### config.mk
export PLATFORM = asap7
export DESIGN_NAME = nes_pad_reader
export DESIGN_NICKNAME = d
export VERILOG_FILES = /design/src/rtl/nes_pad_pkg.sv /design/src/rtl/nes_pad_shift.sv /design/src/rtl/nes_pad_reader.sv
export SDC_FILE = /design/constraint.sdc
export NUM_CORES = 1
export LEC_CHECK = 0
export ABC_CLOCK_PERIOD_IN_PS = 340
export BUFFER_PORTS_ARGS = -buffer_cell BUFx4_ASAP7_75t_R
export CAP_MARGIN = 30
export CORE_MARGIN = 2.5
export CORE_UTILIZATION = 40
export CORNER = TC
export CTS_CLUSTER_SIZE = 14
export DETAILED_ROUTE_END_ITERATION = 10
export GPL_TIMING_DRIVEN = 0
export PLACE_DENSITY_LB_ADDON = 0.1
export SYNTH_ARGS = -nofsm -noshare
export SYNTH_HDL_FRONTEND = slang
export SYNTH_SLANG_ARGS = --single-unit
### constraint.sdc
# times in ps, capacitances in fF
create_clock -name clk_new -period 340 [get_ports clk_new]
set_clock_uncertainty 15 [all_clocks]
set_input_delay 51 -clock clk_new [delete_from_list [all_inputs] [get_ports clk_new]]
set_output_delay 51 -clock clk_new [all_outputs]
set_load 1 [all_outputs]
### src/rtl/nes_pad_pkg.sv
// nes_pad_pkg: shared FSM encoding, button indices and minimum frame length helper
package nes_pad_pkg;
   typedef enum logic [2:0] {
      IDLE     = 3'd0,
      LATCH    = 3'd1,
      SHIFT_LO = 3'd2,
      SHIFT_HI = 3'd3,
      DONE     = 3'd4
   } state_t;
   localparam int BTN_A      = 0;
   localparam int BTN_B      = 1;
   localparam int BTN_SELECT = 2;
   localparam int BTN_START  = 3;
   localparam int BTN_UP     = 4;
   localparam int BTN_DOWN   = 5;
   localparam int BTN_LEFT   = 6;
   localparam int BTN_RIGHT  = 7;
   function automatic int min_frame_cyc(input int latch_cyc, input int half_per, input int n_btn);
      return latch_cyc + 2 * half_per * n_btn + 2;
   endfunction
endpackage

### src/rtl/nes_pad_shift.sv
// nes_pad_shift: one pad's shadow capture, published button register and newly-pressed flags
module nes_pad_shift
   import nes_pad_pkg::*;
#(
   parameter int N_BTN = 8,
   parameter int BW    = 3
) (
   input  logic             clk_new,
   input  logic             reset,
   input  logic             i_data,
   input  logic             i_sample,
   input  logic             i_load,
   input  logic [BW-1:0]    i_bit,
   output logic [N_BTN-1:0] o_buttons,
   output logic [N_BTN-1:0] o_pressed
);
   logic [N_BTN-1:0] r_shadow, r_buttons, r_pressed;
   always_ff @(posedge clk_new) begin
      if (reset) begin
         r_shadow  <= '0;
         r_buttons <= '0;
         r_pressed <= '0;
      end else begin
         if (i_sample) r_shadow[i_bit] <= i_data;
         if (i_load) r_buttons <= r_shadow;
         r_pressed <= i_load ? r_shadow & ~r_buttons : '0;
      end
   end
   assign o_buttons = r_buttons;
   assign o_pressed = r_pressed;
endmodule

### src/rtl/nes_pad_reader.sv
// nes_pad_reader: frame-paced latch/pulse poller capturing N_CH serial pads in parallel
module nes_pad_reader
   import nes_pad_pkg::*;
#(
   parameter int N_CH       = 2,
   parameter int N_BTN      = 8,
   parameter int LATCH_CYC  = 2,
   parameter int HALF_PER   = 1,
   parameter int FRAME_CYC  = 1634,
   parameter int ACTIVE_LOW = 1
) (
   input  logic                  clk_new,
   input  logic                  reset,
   input  logic                  enable,
   input  logic [N_CH-1:0]       data,
   output logic                  latch,
   output logic                  pulse,
   output logic [N_CH*N_BTN-1:0] buttons,
   output logic [N_CH*N_BTN-1:0] pressed,
   output logic                  frame_valid,
   output logic                  busy
);
   localparam int CW = $clog2(FRAME_CYC);
   localparam int BW = N_BTN > 1 ? $clog2(N_BTN) : 1;
   localparam int PW = $clog2((LATCH_CYC > HALF_PER ? LATCH_CYC : HALF_PER) + 1);
   if (FRAME_CYC < min_frame_cyc(LATCH_CYC, HALF_PER, N_BTN)) begin : g_frame_chk
      $error("FRAME_CYC too short for LATCH_CYC, HALF_PER and N_BTN");
   end
   state_t        r_state, w_nxt;
   logic [CW-1:0] r_cnt;
   logic [PW-1:0] r_ph;
   logic [BW-1:0] r_bit;
   logic          r_latch, r_pulse;
   logic          w_ph_end, w_last, w_sample, w_load;
   assign w_ph_end = r_ph == PW'(r_state == LATCH ? LATCH_CYC - 1 : HALF_PER - 1);
   assign w_last   = r_bit == BW'(N_BTN - 1);
   assign w_sample = r_state == SHIFT_LO && w_ph_end;
   assign w_load   = r_state == SHIFT_HI && w_ph_end && w_last;
   always_comb begin
      w_nxt = r_state;
      case (r_state)
         IDLE:     if (r_cnt == '0 && enable) w_nxt = LATCH;
         LATCH:    if (w_ph_end) w_nxt = SHIFT_LO;
         SHIFT_LO: if (w_ph_end) w_nxt = SHIFT_HI;
         SHIFT_HI: if (w_ph_end) w_nxt = w_last ? DONE : SHIFT_LO;
         default:  w_nxt = IDLE;
      endcase
   end
   // latch/pulse flops are loaded from the next state so they line up with r_state
   always_ff @(posedge clk_new) begin
      if (reset) begin
         r_state <= IDLE;
         r_cnt   <= '0;
         r_ph    <= '0;
         r_bit   <= '0;
         r_latch <= 1'b0;
         r_pulse <= 1'b0;
      end else begin
         r_state <= w_nxt;
         r_cnt   <= r_cnt == CW'(FRAME_CYC - 1) ? '0 : r_cnt + 1'b1;
         r_ph    <= w_nxt != r_state ? '0 : r_ph + 1'b1;
         r_bit   <= r_state == LATCH ? '0 : (r_state == SHIFT_HI && w_ph_end && !w_last) ? r_bit + 1'b1 : r_bit;
         r_latch <= w_nxt == LATCH;
         r_pulse <= w_nxt == SHIFT_HI;
      end
   end
   assign latch       = r_latch;
   assign pulse       = r_pulse;
   assign frame_valid = r_state == DONE;
   assign busy        = r_state != IDLE;
   for (genvar i = 0; i < N_CH; i++) begin : g_ch
      nes_pad_shift #(.N_BTN(N_BTN), .BW(BW)) u_shift (
         .clk_new  (clk_new),
         .reset    (reset),
         .i_data   (data[i] ^ (ACTIVE_LOW != 0)),
         .i_sample (w_sample),
         .i_load   (w_load),
         .i_bit    (r_bit),
         .o_buttons(buttons[i*N_BTN +: N_BTN]),
         .o_pressed(pressed[i*N_BTN +: N_BTN])
      );
   end
endmodule

==> summary.md, run 1 <==
| Metric | Value |
|---|---|
| Status | `complete, no violations` |
| Synth unique cells | `34` |
| CTS HTree Levels | `3` |
| Critical R2R Launch | `r_state[1]$_SDFF_PP0_` |
| Worst-skew pair later-pin latency | `66 ps` |
| Ys Warns | `1` |
| CP Launch Point | `r_state[2]$_SDFF_PP0_` |
| Final #Nets | `357` |
| Sw power | `0.126 mW` |
| Post-synthesis cell area | `41.5 µm²` |
| PD cells | `10,700 nW/µm²` |
| Ranking of synthesized cells by area | `DFFHQNx1 (48%), INVx1 (6.3%), OAI22x1 (5.6%)` |
| Ports | `41` |
| Top cell type's share of synthesized area | `0.485` |
| 1st-pass router iterations | `2` |
| CP Cell Sequence | `BUFx2 -> INVx1 -> AND3x1 -> BUFx4` |
| CTS root buf | `BUFx2` |
| Worst-path clk slew | `34 ps` |
| Overall routed net length | `745 µm` |
| Post-route ant nets | `0` |
| Clk buf depth | `2` |
| Area leader, netlist | `DFFHQNx1` |
| Slowest CP cell | `DFFHQNx1` |
| CP arrival | `237 ps` |
| Maximum number of pins on one net before global-route repair | `13` |
| Sum of negative setup slack | `0 ps` |
| Setup violators final | `0` |
| Routed vias/inst | `5.97` |
| Sw Ratio | `0.236` |
| Crit-path max cell delay | `55 ps` |
| Slew @ Worst Pin | `70.2 ps` |
| Headroom to the max-slew limit | `0.781` |
| DR vias | `2,563` |
| Resized Gates After CTS | `0` |
| Critical path buffers and inverters | `3` |
| RSZ-0062 raised after global routing | `no` |
| Layout Area Growth over Synthesis | `20.4%` |
| Post-CTS Setup Inserts | `0` |
| Crit Path Category | `register to output pin` |
| Most frequent cells in the layout | `DFFHQNx1 (69), INVx1 (60), BUFx4 (39)` |
| Fin. Hold Viols | `0` |
| Hold Crit Start | `reset` |
| Period utilization | `0.892` |
| Max Slew Vio Count | `0` |
| GRT Residual Overflow | `0` |
| Seq/Total Area, Yosys | `0.485` |
| Die height | `15.2 µm` |
| Clock Power Share | `0.412` |
| Routed len/inst | `1.74 µm` |
| Minimum clock period | `303 ps` |
| Total power | `0.533 mW` |
| Max frequency | `3300 MHz` |
| Synthesized instance count | `302` |
| Combinational share of power | `0.118` |
| CTS Hold Bufs | `0` |
| Vias in the first global route | `2,438` |
| DRT iter0 DRCs | `57` |
| Worst Path Required | `274 ps` |
| Die area | `231 µm²` |
| Synthesized flop and latch total | `69` |
| Average cell area after synthesis | `0.137 µm²` |
| P_leak | `50.6 nW` |
| Final RePlAce weighted congestion | `0.539` |
| Worst VDD drop | `3.81 mV` |
| Initial Util | `0.423` |
| Pint | `0.407 mW` |
| Mapped Nets | `307` |
| Detailed Place HPWL | `567 µm` |
| CP delay by family, top | `buffers and inverters` |
| I/O Buffers | `39` |
| Sink Count | `69` |
| Max-cap violations | `0` |
| Critical Path Fanout Max | `10` |
| Share of cells above drive strength 1 | `0.342` |
| Num CTS Buffers | `9` |
| Antenna cell count | `0` |
| Total core area | `98.2 µm²` |
| Power share of the sequential group | `0.469` |
| DRC | `0` |
| Ys async rst share | `0` |
| Gr usage total | `0.0406` |
| Worst setup SP type | `register` |
| First-pass GRT wire length | `1200 µm` |
| Die X | `15.2 µm` |
| Commonest non-fill, non-tap cell in the layout | `DFFHQNx1` |
| CP Capture Type | `output pin` |
| Synth Flop Type | `DFFHQNx1` |
| HP Class | `input port to register` |
| Num rows | `36` |
| CTS tree | `built` |
## worst reg2reg max path: stages, from the launching register on
cell      delay, ps
DFFHQNx1         75
INVx1            35
AND5x2           53
NAND2x2          29
INVx5            22
BUFx12f          23
AND3x2           29
## worst paths after layout
check,endpoint,slack (ps),cells past startpoint
worst min-delay path,r_ph[0]$_SDFF_PP0_,9,3
worst min register to register,g_ch[1].u_shift.o_buttons[1]$_SDFFE_PP0P_,27,1
worst max register to register,g_ch[1].u_shift.o_pressed[2]$_SDFF_PP0_,47,6
worst max-delay path,frame_valid,37,4
## power by group through the flow
stage | Sequential, mW | Combinational (mW) | Clock, mW
5_1_grt | 0.250 | 0.0664 | 0.230
3_3_place_gp | 0.261 | 0.0631 | 0
3_5_place_dp | 0.261 | 0.0634 | 0
2_1_floorplan | 0.261 | 0.0546 | 0
6_report | 0.250 | 0.0631 | 0.220
4_1_cts | 0.250 | 0.0635 | 0.222
## cell type report
| class | count | area (µm²) |
|---|---|---|
| well taps | 72 | 2.10 |
| fillers | 515 | 48.2 |
| inverters | 62 | 2.78 |
| clock buffers | 15 | 2.27 |
| multi-input cells | 155 | 16.8 |
| plain buffers | 16 | 1.85 |
| flip-flops and latches | 69 | 20.1 |
| repair buffers | 39 | 3.98 |
| clock inverters | 1 | 0.117 |
## through the flow
| stage | hold WS [ps] | area [µm²] | std cells | setup WS [ps] | utilization |
|---|---|---|---|---|---|
| 2_1_floorplan | 35.9 | 41.5 | 302 | 75.0 | - |
| 3_3_place_gp | 36.3 | 47.6 | 413 | 50.2 | 0.485 |
| 3_5_place_dp | 36.9 | 47.6 | 413 | 50.9 | 0.485 |
| 4_1_cts | 7.21 | 50.0 | 429 | 35.0 | 0.509 |
| 5_1_grt | 5.40 | 50.0 | 429 | 24.7 | 0.509 |
| 6_report | 8.73 | 50.0 | 429 | 36.6 | 0.509 |
## kinds of logic (layout without fill, tap and decap cells)
logic type,Yosys count,in the layout,synth area share
flip-flops,69,69,0.485
XOR/XNOR,4,4,0.0154
buffers and inverters,78,133,0.112
AO/OA/AOI/OAI,63,63,0.177
AND/OR/NAND/NOR,88,88,0.212
## synthesized netlist by cell type (4+ instances only)
cell type / number
AO21x1: 17
OR4x1: 9
AND4x1: 4
OA211x2: 18
AND3x1: 21
BUFx6f: 6
NAND2x1: 16
OR3x1: 5
INVx1: 60
OAI21x1: 5
AND3x2: 9
AND2x2: 8
DFFHQNx1: 69
OAI22x1: 16
BUFx2: 7
## routing by layer
metal	vias to the layer above	routed length (µm)	global-route usage
M7	-	0	0
M6	0	0	0
M5	0	28	0.0162
M4	32	49	0.0192
M3	78	350	0.0770
M2	1341	316	0.0858
M1	1112	-	-
## flip-flops by register name, summed over array words and instances (netlist names)
signal and count:
g_ch.u_shift.o_buttons 16, g_ch.u_shift.o_pressed 16, g_ch.u_shift.r_shadow 16, latch 1, pulse 1, r_bit 3, r_cnt 11, r_ph 2
r_state 3
Power figures use the tool's default switching activity.
==> inputs of run 2 (changes only) <==
--- a/config.mk
+++ b/config.mk
@@ -6,13 +6,13 @@
 export NUM_CORES = 1
 export LEC_CHECK = 0
 export ABC_CLOCK_PERIOD_IN_PS = 340
-export BUFFER_PORTS_ARGS = -buffer_cell BUFx4_ASAP7_75t_R
 export CAP_MARGIN = 30
 export CORE_MARGIN = 2.5
-export CORE_UTILIZATION = 40
+export CORE_UTILIZATION = 55
 export CORNER = TC
 export CTS_CLUSTER_SIZE = 14
 export DETAILED_ROUTE_END_ITERATION = 10
+export DONT_BUFFER_PORTS = 1
 export GPL_TIMING_DRIVEN = 0
 export PLACE_DENSITY_LB_ADDON = 0.1
 export SYNTH_ARGS = -nofsm -noshare
==> run 2 against run 1 <==
Core utilization increased by 12 points; die area decreased by 19%; fmax increased by 4.1%.
==> summary.md, run 2 (synthesis gave the netlist of run 1 again) <==
| Metric | Value |
|---|---|
| HP Class | `input port to register` |
| M3 routed WL | `327 µm (-6.6%)` |
| Power share of the sequential group | `0.493 (+0.024)` |
| Minimum clock period | `292 ps (-11.8 ps)` |
| DRT iter0 DRCs | `99 (+74%)` |
| Routed vias/inst | `6.47 (+8.4%)` |
| Max frequency | `3430 MHz (+4.1%)` |
| Final #Nets | `318 (-11%)` |
| Clock Power Share | `0.390 (-0.022)` |
| CP Cell Sequence | `INVx1 -> AND5x2 -> NAND2x2 -> INVx5 -> BUFx12f -> AND3x2` |
| CP arrival | `327 ps (+90 ps)` |
| Final design utilization | `0.629 (+0.119)` |
| Setup violators final | `0 (unchanged)` |
| Crit Path Category | `register to register` |
| Share of cells above drive strength 1 | `0.261 (-0.0807)` |
| Most frequent cells in the layout | `DFFHQNx1 (69), INVx1 (60), AND3x1 (21)` |
| Sink Count | `69 (unchanged)` |
| CTS tree | `built` |
| Worst-skew pair later-pin latency | `64 ps (-2 ps)` |
| GRT Residual Overflow | `0 (unchanged)` |
| Layout Area Growth over Synthesis | `9.51%` |
| Fin. Hold Viols | `0 (unchanged)` |
| Slew @ Worst Pin | `70.2 ps (+0.0590 ps)` |
| CTS Hold Bufs | `0 (unchanged)` |
| Overall routed net length | `689 µm (-7.5%)` |
| I/O Buffers | `0 (-100%)` |
| Die X | `13.7 µm (-9.9%)` |
| Setup WS post-layout | `48.4 ps (+11.8 ps)` |
| Post-route ant nets | `0 (unchanged)` |
| Clk buf depth | `2 (unchanged)` |
| M2 Wirelength | `281 µm (-11%)` |
| Multi-input gate area | `16.8 µm² (unchanged)` |
| Crit-path max cell delay | `74 ps (+19 ps)` |
| 1st-pass router iterations | `3 (+1)` |
| CTS root buf | `BUFx2` |
| PD cells | `11,200 nW/µm² (+4.7%)` |
| Antenna cell count | `0 (unchanged)` |
| Final RePlAce weighted congestion | `0.533 (-1.1%)` |
| Critical Path Fanout Max | `10 (unchanged)` |
| Worst-path clk slew | `36 ps (+2 ps)` |
| Post-CTS Setup Inserts | `0 (unchanged)` |
| Die height | `13.7 µm (-9.9%)` |
| Sw Ratio | `0.241 (+0.00444)` |
| Final instance area | `45.5 µm² (-9.0%)` |
| Vias in the first global route | `2,397 (-1.7%)` |
| Die area | `187 µm² (-19%)` |
| Hold Worst Slack | `6.51 ps (-2.21 ps)` |
| Worst Path Required | `376 ps (+102 ps)` |
| Fillers | `394 (-23%)` |
| Num rows | `31 (-14%)` |
| DRC | `0 (unchanged)` |
| Slowest CP cell | `DFFHQNx1` |
| Max Slew Vio Count | `0 (unchanged)` |
| Post-DP Area | `43.3 µm² (-9.0%)` |
| Sw power | `0.122 mW (-3.0%)` |
| Sum of negative setup slack | `0 ps (unchanged)` |
| Total core area | `72.3 µm² (-26%)` |
| Status | `complete, no violations` |
| Pint | `0.385 mW (-5.3%)` |
| Routed len/inst | `1.81 µm (+4.4%)` |
| P_leak | `41.6 nW (-18%)` |
| Initial Util | `0.574 (+0.151)` |
| Resized Gates After CTS | `0 (unchanged)` |
| Period utilization | `0.858 (-0.0348)` |
| Max-cap violations | `0 (unchanged)` |
| CP Capture Type | `register` |
| Headroom to the max-slew limit | `0.781 (about the same)` |
| First-pass GRT wire length | `1130 µm (-5.3%)` |
| Worst VDD drop | `3.07 mV (-19%)` |
| Worst setup SP type | `register` |
| Maximum number of pins on one net before global-route repair | `13 (unchanged)` |
| Ports | `41 (unchanged)` |
| Num CTS Buffers | `9 (unchanged)` |
| Storage cell area | `20.1 µm² (unchanged)` |
| DR vias | `2,460 (-4.0%)` |
| Combinational share of power | `0.118 (about the same)` |
| Commonest non-fill, non-tap cell in the layout | `DFFHQNx1` |
| Pre-CTS setup slack | `50.9 ps (+0.0375 ps)` |
| Detailed Place HPWL | `530 µm (-6.6%)` |
| CTS HTree Levels | `3 (unchanged)` |
| RSZ-0062 raised after global routing | `no` |
| Gr usage total | `0.0457 (+0.00510)` |
| M4 Routed Length | `57 µm (+16%)` |
==> run 2: final cells by class <==
type                       count  area share
clock inverter                 2     0.00385
buffer                        16      0.0407
multi-input combinational    155       0.369
clock buffer                  14      0.0433
inverter                      62      0.0612
tap                           62      0.0398
sequential                    69       0.442
==> run 2: worst paths after layout <==
check	startpoint	end	slack, ps	cells after the start
hold / removal	data[0]	g_ch[0].u_shift.r_shadow[7]$_SDFFE_PP0P_	7	2
hold reg to reg	g_ch[0].u_shift.r_shadow[3]$_SDFFE_PP0P_	g_ch[0].u_shift.o_buttons[3]$_SDFFE_PP0P_	30	1
setup reg to reg	r_state[1]$_SDFF_PP0_	g_ch[1].u_shift.o_pressed[4]$_SDFF_PP0_	48	6
setup / recovery	r_state[1]$_SDFF_PP0_	g_ch[1].u_shift.o_pressed[4]$_SDFF_PP0_	48	6
==> run 2: metrics by stage <==
step	cells	power [mW]
global placement	364	0.320
detailed placement	364	0.321
finish	380	0.508
floorplan	302	0.315
global route	380	0.521
CTS	380	0.510
==> run 2: layer usage <==
metal,vias up,share of wire,track usage
M3,108,0.47,0.0893
M6,0,0,0
M4,31,0.083,0.0217
M2,1287,0.41,0.0937
M5,0,0.032,0.0181
M7,-,0,0
M1,1034,-,-
==> run 2: power by group through the flow <==
stage               clock (mW)  combinational, mW  sequential [mW]
CTS                      0.200             0.0599            0.250
global route             0.208             0.0630            0.250
floorplan                    0             0.0546            0.261
global placement             0             0.0591            0.261
finish                   0.198             0.0598            0.250
detailed placement           0             0.0597            0.261
==> run 2: worst max-delay path, delay by kind of cell, from the launching register on <==
kind	cells	cell delay, ps
simple gates	3	109
buf+inv	3	77
flops	1	74
==> inputs of run 3 (changes only) <==
--- a/config.mk
+++ b/config.mk
@@ -17,4 +17,6 @@
 export PLACE_DENSITY_LB_ADDON = 0.1
 export SYNTH_ARGS = -nofsm -noshare
 export SYNTH_HDL_FRONTEND = slang
+export SYNTH_HIERARCHICAL = 1
+export SYNTH_MINIMUM_KEEP_SIZE = 0
 export SYNTH_SLANG_ARGS = --single-unit
==> run 3 against run 2 <==
Area after synthesis is 6.6% higher; fmax is 8.6% lower; synthesized cell count is 13% higher; via count is 13% higher; sequential share of layout area is 2.5 points lower.
==> summary.md, run 3 <==
| Metric | Value |
|---|---|
| Status | `complete, no violations` |
| Ports | `41 (unchanged)` |
| Most frequent cells in the layout | `DFFHQNx1 (69), INVx1 (65), OA211x2 (36)` |
| Post-synthesis cell area | `44.3 µm² (+6.6%)` |
| 1st-pass router iterations | `4 (+1)` |
| DP Cell Count | `406 (+12%)` |
| Ys Warns | `34 (+33)` |
| Synthesized instance count | `342 (+13%)` |
| Critical path buffers and inverters | `2 (-1)` |
| Fin. Hold Viols | `0 (unchanged)` |
| Mapped Nets | `347 (+13%)` |
| Ys async rst share | `0 (unchanged)` |
| Worst-path clk slew | `34 ps (-2 ps)` |
| Die height | `14.0 µm (+2.1%)` |
| Top cells by count, synth | `DFFHQNx1 (69), INVx1 (65), OA211x2 (36), AND3x1 (34), NAND2x1 (23)` |
| Max Slew Vio Count | `0 (unchanged)` |
| Final instance area | `48.2 µm² (+5.9%)` |
| Worst Path Required | `386 ps (+10 ps)` |
| Area leader, netlist | `DFFHQNx1` |
| Routed vias/inst | `6.59 (+1.8%)` |
| Ranking of synthesized cells by area | `DFFHQNx1 (45%), OA211x2 (9.5%), AND3x1 (6.7%)` |
| Sink Count | `69 (unchanged)` |
| Max frequency | `3130 MHz (-8.6%)` |
| Vias in the first global route | `2,534 (+5.7%)` |
| Post-CTS Setup Inserts | `0 (unchanged)` |
| CTS HTree Levels | `3 (unchanged)` |
| Num CTS Buffers | `9 (unchanged)` |
| CP arrival | `365 ps (+38 ps)` |
| PD cells | `12,200 nW/µm² (+9.1%)` |
| Layout Area Growth over Synthesis | `8.86%` |
| Seq/Total Area, Yosys | `0.455 (-0.0299)` |
| Crit-path max cell delay | `86 ps (+13 ps)` |
| P_leak | `45.9 nW (+10%)` |
| Average cell area after synthesis | `0.129 µm² (-5.9%)` |
| Die area | `195 µm² (+4.1%)` |
| Detailed Place HPWL | `545 µm (+2.9%)` |
| RSZ-0062 raised after global routing | `no` |
| DRT iter0 DRCs | `107 (+8.1%)` |
| Max-cap violations | `0 (unchanged)` |
| Synth unique cells | `30 (-12%)` |
| Most frequent cell after synthesis | `DFFHQNx1` |
| Critical Path Fanout Max | `10 (unchanged)` |
| Commonest non-fill, non-tap cell in the layout | `DFFHQNx1` |
| CTS root buf | `BUFx2` |
| HP Class | `input port to register` |
| Gr usage total | `0.0456 (-0.000148)` |
| Synth Flop Type | `DFFHQNx1` |
| Maximum number of pins on one net before global-route repair | `13 (unchanged)` |
| Worst VDD drop | `3.78 mV (+23%)` |
| DRC | `0 (unchanged)` |
| Final RePlAce weighted congestion | `0.525 (-1.6%)` |
| Slew @ Worst Pin | `73.0 ps (+2.79 ps)` |
| Antenna cell count | `0 (unchanged)` |
| Worst setup SP type | `register` |
| Overall routed net length | `716 µm (+3.9%)` |
| Setup violators final | `0 (unchanged)` |
| Finished Layout Cells | `423 (+11%)` |
| Sum of negative setup slack | `0 ps (unchanged)` |
| CP Cell Sequence | `NAND2x2 -> OR4x2 -> NOR2x1 -> BUFx3 -> BUFx2 -> NAND2x1 -> OA211x2` |
| DR vias | `2,788 (+13%)` |
| Minimum clock period | `319 ps (+27.5 ps)` |
| Routed len/inst | `1.69 µm (-6.6%)` |
| Crit Path Category | `register to register` |
| I/O Buffers | `0 (unchanged)` |
| Worst-skew pair later-pin latency | `63 ps (about the same)` |
| Num rows | `32 (+3.2%)` |
| Total core area | `77.0 µm² (+6.5%)` |
| Final #Nets | `360 (+13%)` |
| Post-route ant nets | `0 (unchanged)` |
| GRT Residual Overflow | `0 (unchanged)` |
| First-pass GRT wire length | `1180 µm (+3.9%)` |
| Share of cells above drive strength 1 | `0.287 (+0.0259)` |
| Clk buf depth | `2 (unchanged)` |
| CTS tree | `built` |
| Initial Util | `0.575 (+0.000616)` |
| Slowest CP cell | `DFFHQNx1` |
| Period utilization | `0.939 (+0.0810)` |
| Synthesized flop and latch total | `69 (unchanged)` |
| Die X | `14.0 µm (+2.1%)` |
| Post-DP Area | `46.1 µm² (+6.4%)` |
| CP delay by family, top | `simple AND/OR/NAND/NOR gates` |
| Headroom to the max-slew limit | `0.772 (-0.00872)` |
| CP Capture Type | `register` |
| Top cell type's share of synthesized area | `0.455 (-0.0299)` |
## run 3: worst reg2reg max path, stage delays in order, from the launching register on
cell and delay (ps):
DFFHQNx1 86, NAND2x2 19, OR4x2 59, NOR2x1 20, BUFx3 30, BUFx2 39, NAND2x1 13, OA211x2 37
## run 3: final timing paths
path	from	endpoint	slack, ps	cells past startpoint
setup / recovery	r_ph[1]$_SDFF_PP0_	g_ch[1].u_shift/o_buttons[6]$_SDFFE_PP0P_	21	7
hold / removal	reset	r_bit[2]$_SDFFE_PP0P_	7	3
setup reg to reg	r_ph[1]$_SDFF_PP0_	g_ch[1].u_shift/o_buttons[6]$_SDFFE_PP0P_	21	7
hold reg to reg	g_ch[1].u_shift/o_buttons[5]$_SDFFE_PP0P_	g_ch[1].u_shift/o_pressed[5]$_SDFF_PP0_	37	1
## run 3: layout make-up
type	count	area, µm²
fill	427	28.8
sequential	69	20.1
multi-input combinational	181	18.5
inverter	74	3.54
buffer	18	2.08
tap	64	1.87
clock buffer	12	1.65
clock inverter	3	0.262
timing repair buffer	2	0.146
## run 3: what timing repair did
item,4_1_cts,5_1_grt
endpoints found under the hold margin,19,0
hold buffers,2,0
gates resized for setup,0,0
## run 3: per-layer routing
layer  track usage  wire length [µm]  vias up  part of all wire
M1               -                 -     1184                 -
M2          0.0995               295     1443              0.41
M3          0.0847               322      129              0.45
M4          0.0209                69       32             0.096
M5          0.0173                28        0             0.039
M6               0                 0        0                 0
M7               0                 0        -                 0
## run 3: logic make-up after synthesis
logic type / count (synthesis) / share of synthesized area
AND/OR/NAND/NOR: 130 / 0.281
buffers and inverters: 92 / 0.127
flip-flops: 69 / 0.455
AO/OA/AOI/OAI: 47 / 0.122
XOR/XNOR: 4 / 0.0145
## run 3: power breakdown
part | internal (mW) | switching, mW | total (mW)
Sequential | 0.261 | 0.0111 | 0.272
Combinational | 0.0646 | 0.0688 | 0.133
Clock | 0.0944 | 0.0865 | 0.181
## run 3: through the flow
stage                     setup slack, ps  hold WS, ps  power (mW)   util
after floorplan                      48.8         37.9       0.405      -
after detailed placement             27.5         39.1       0.417  0.599
after global routing                 8.10         3.32       0.604  0.626
after global placement               27.8         38.4       0.416  0.599
after CTS                            22.7         4.93       0.590  0.626
final                                20.9         7.00       0.587  0.626
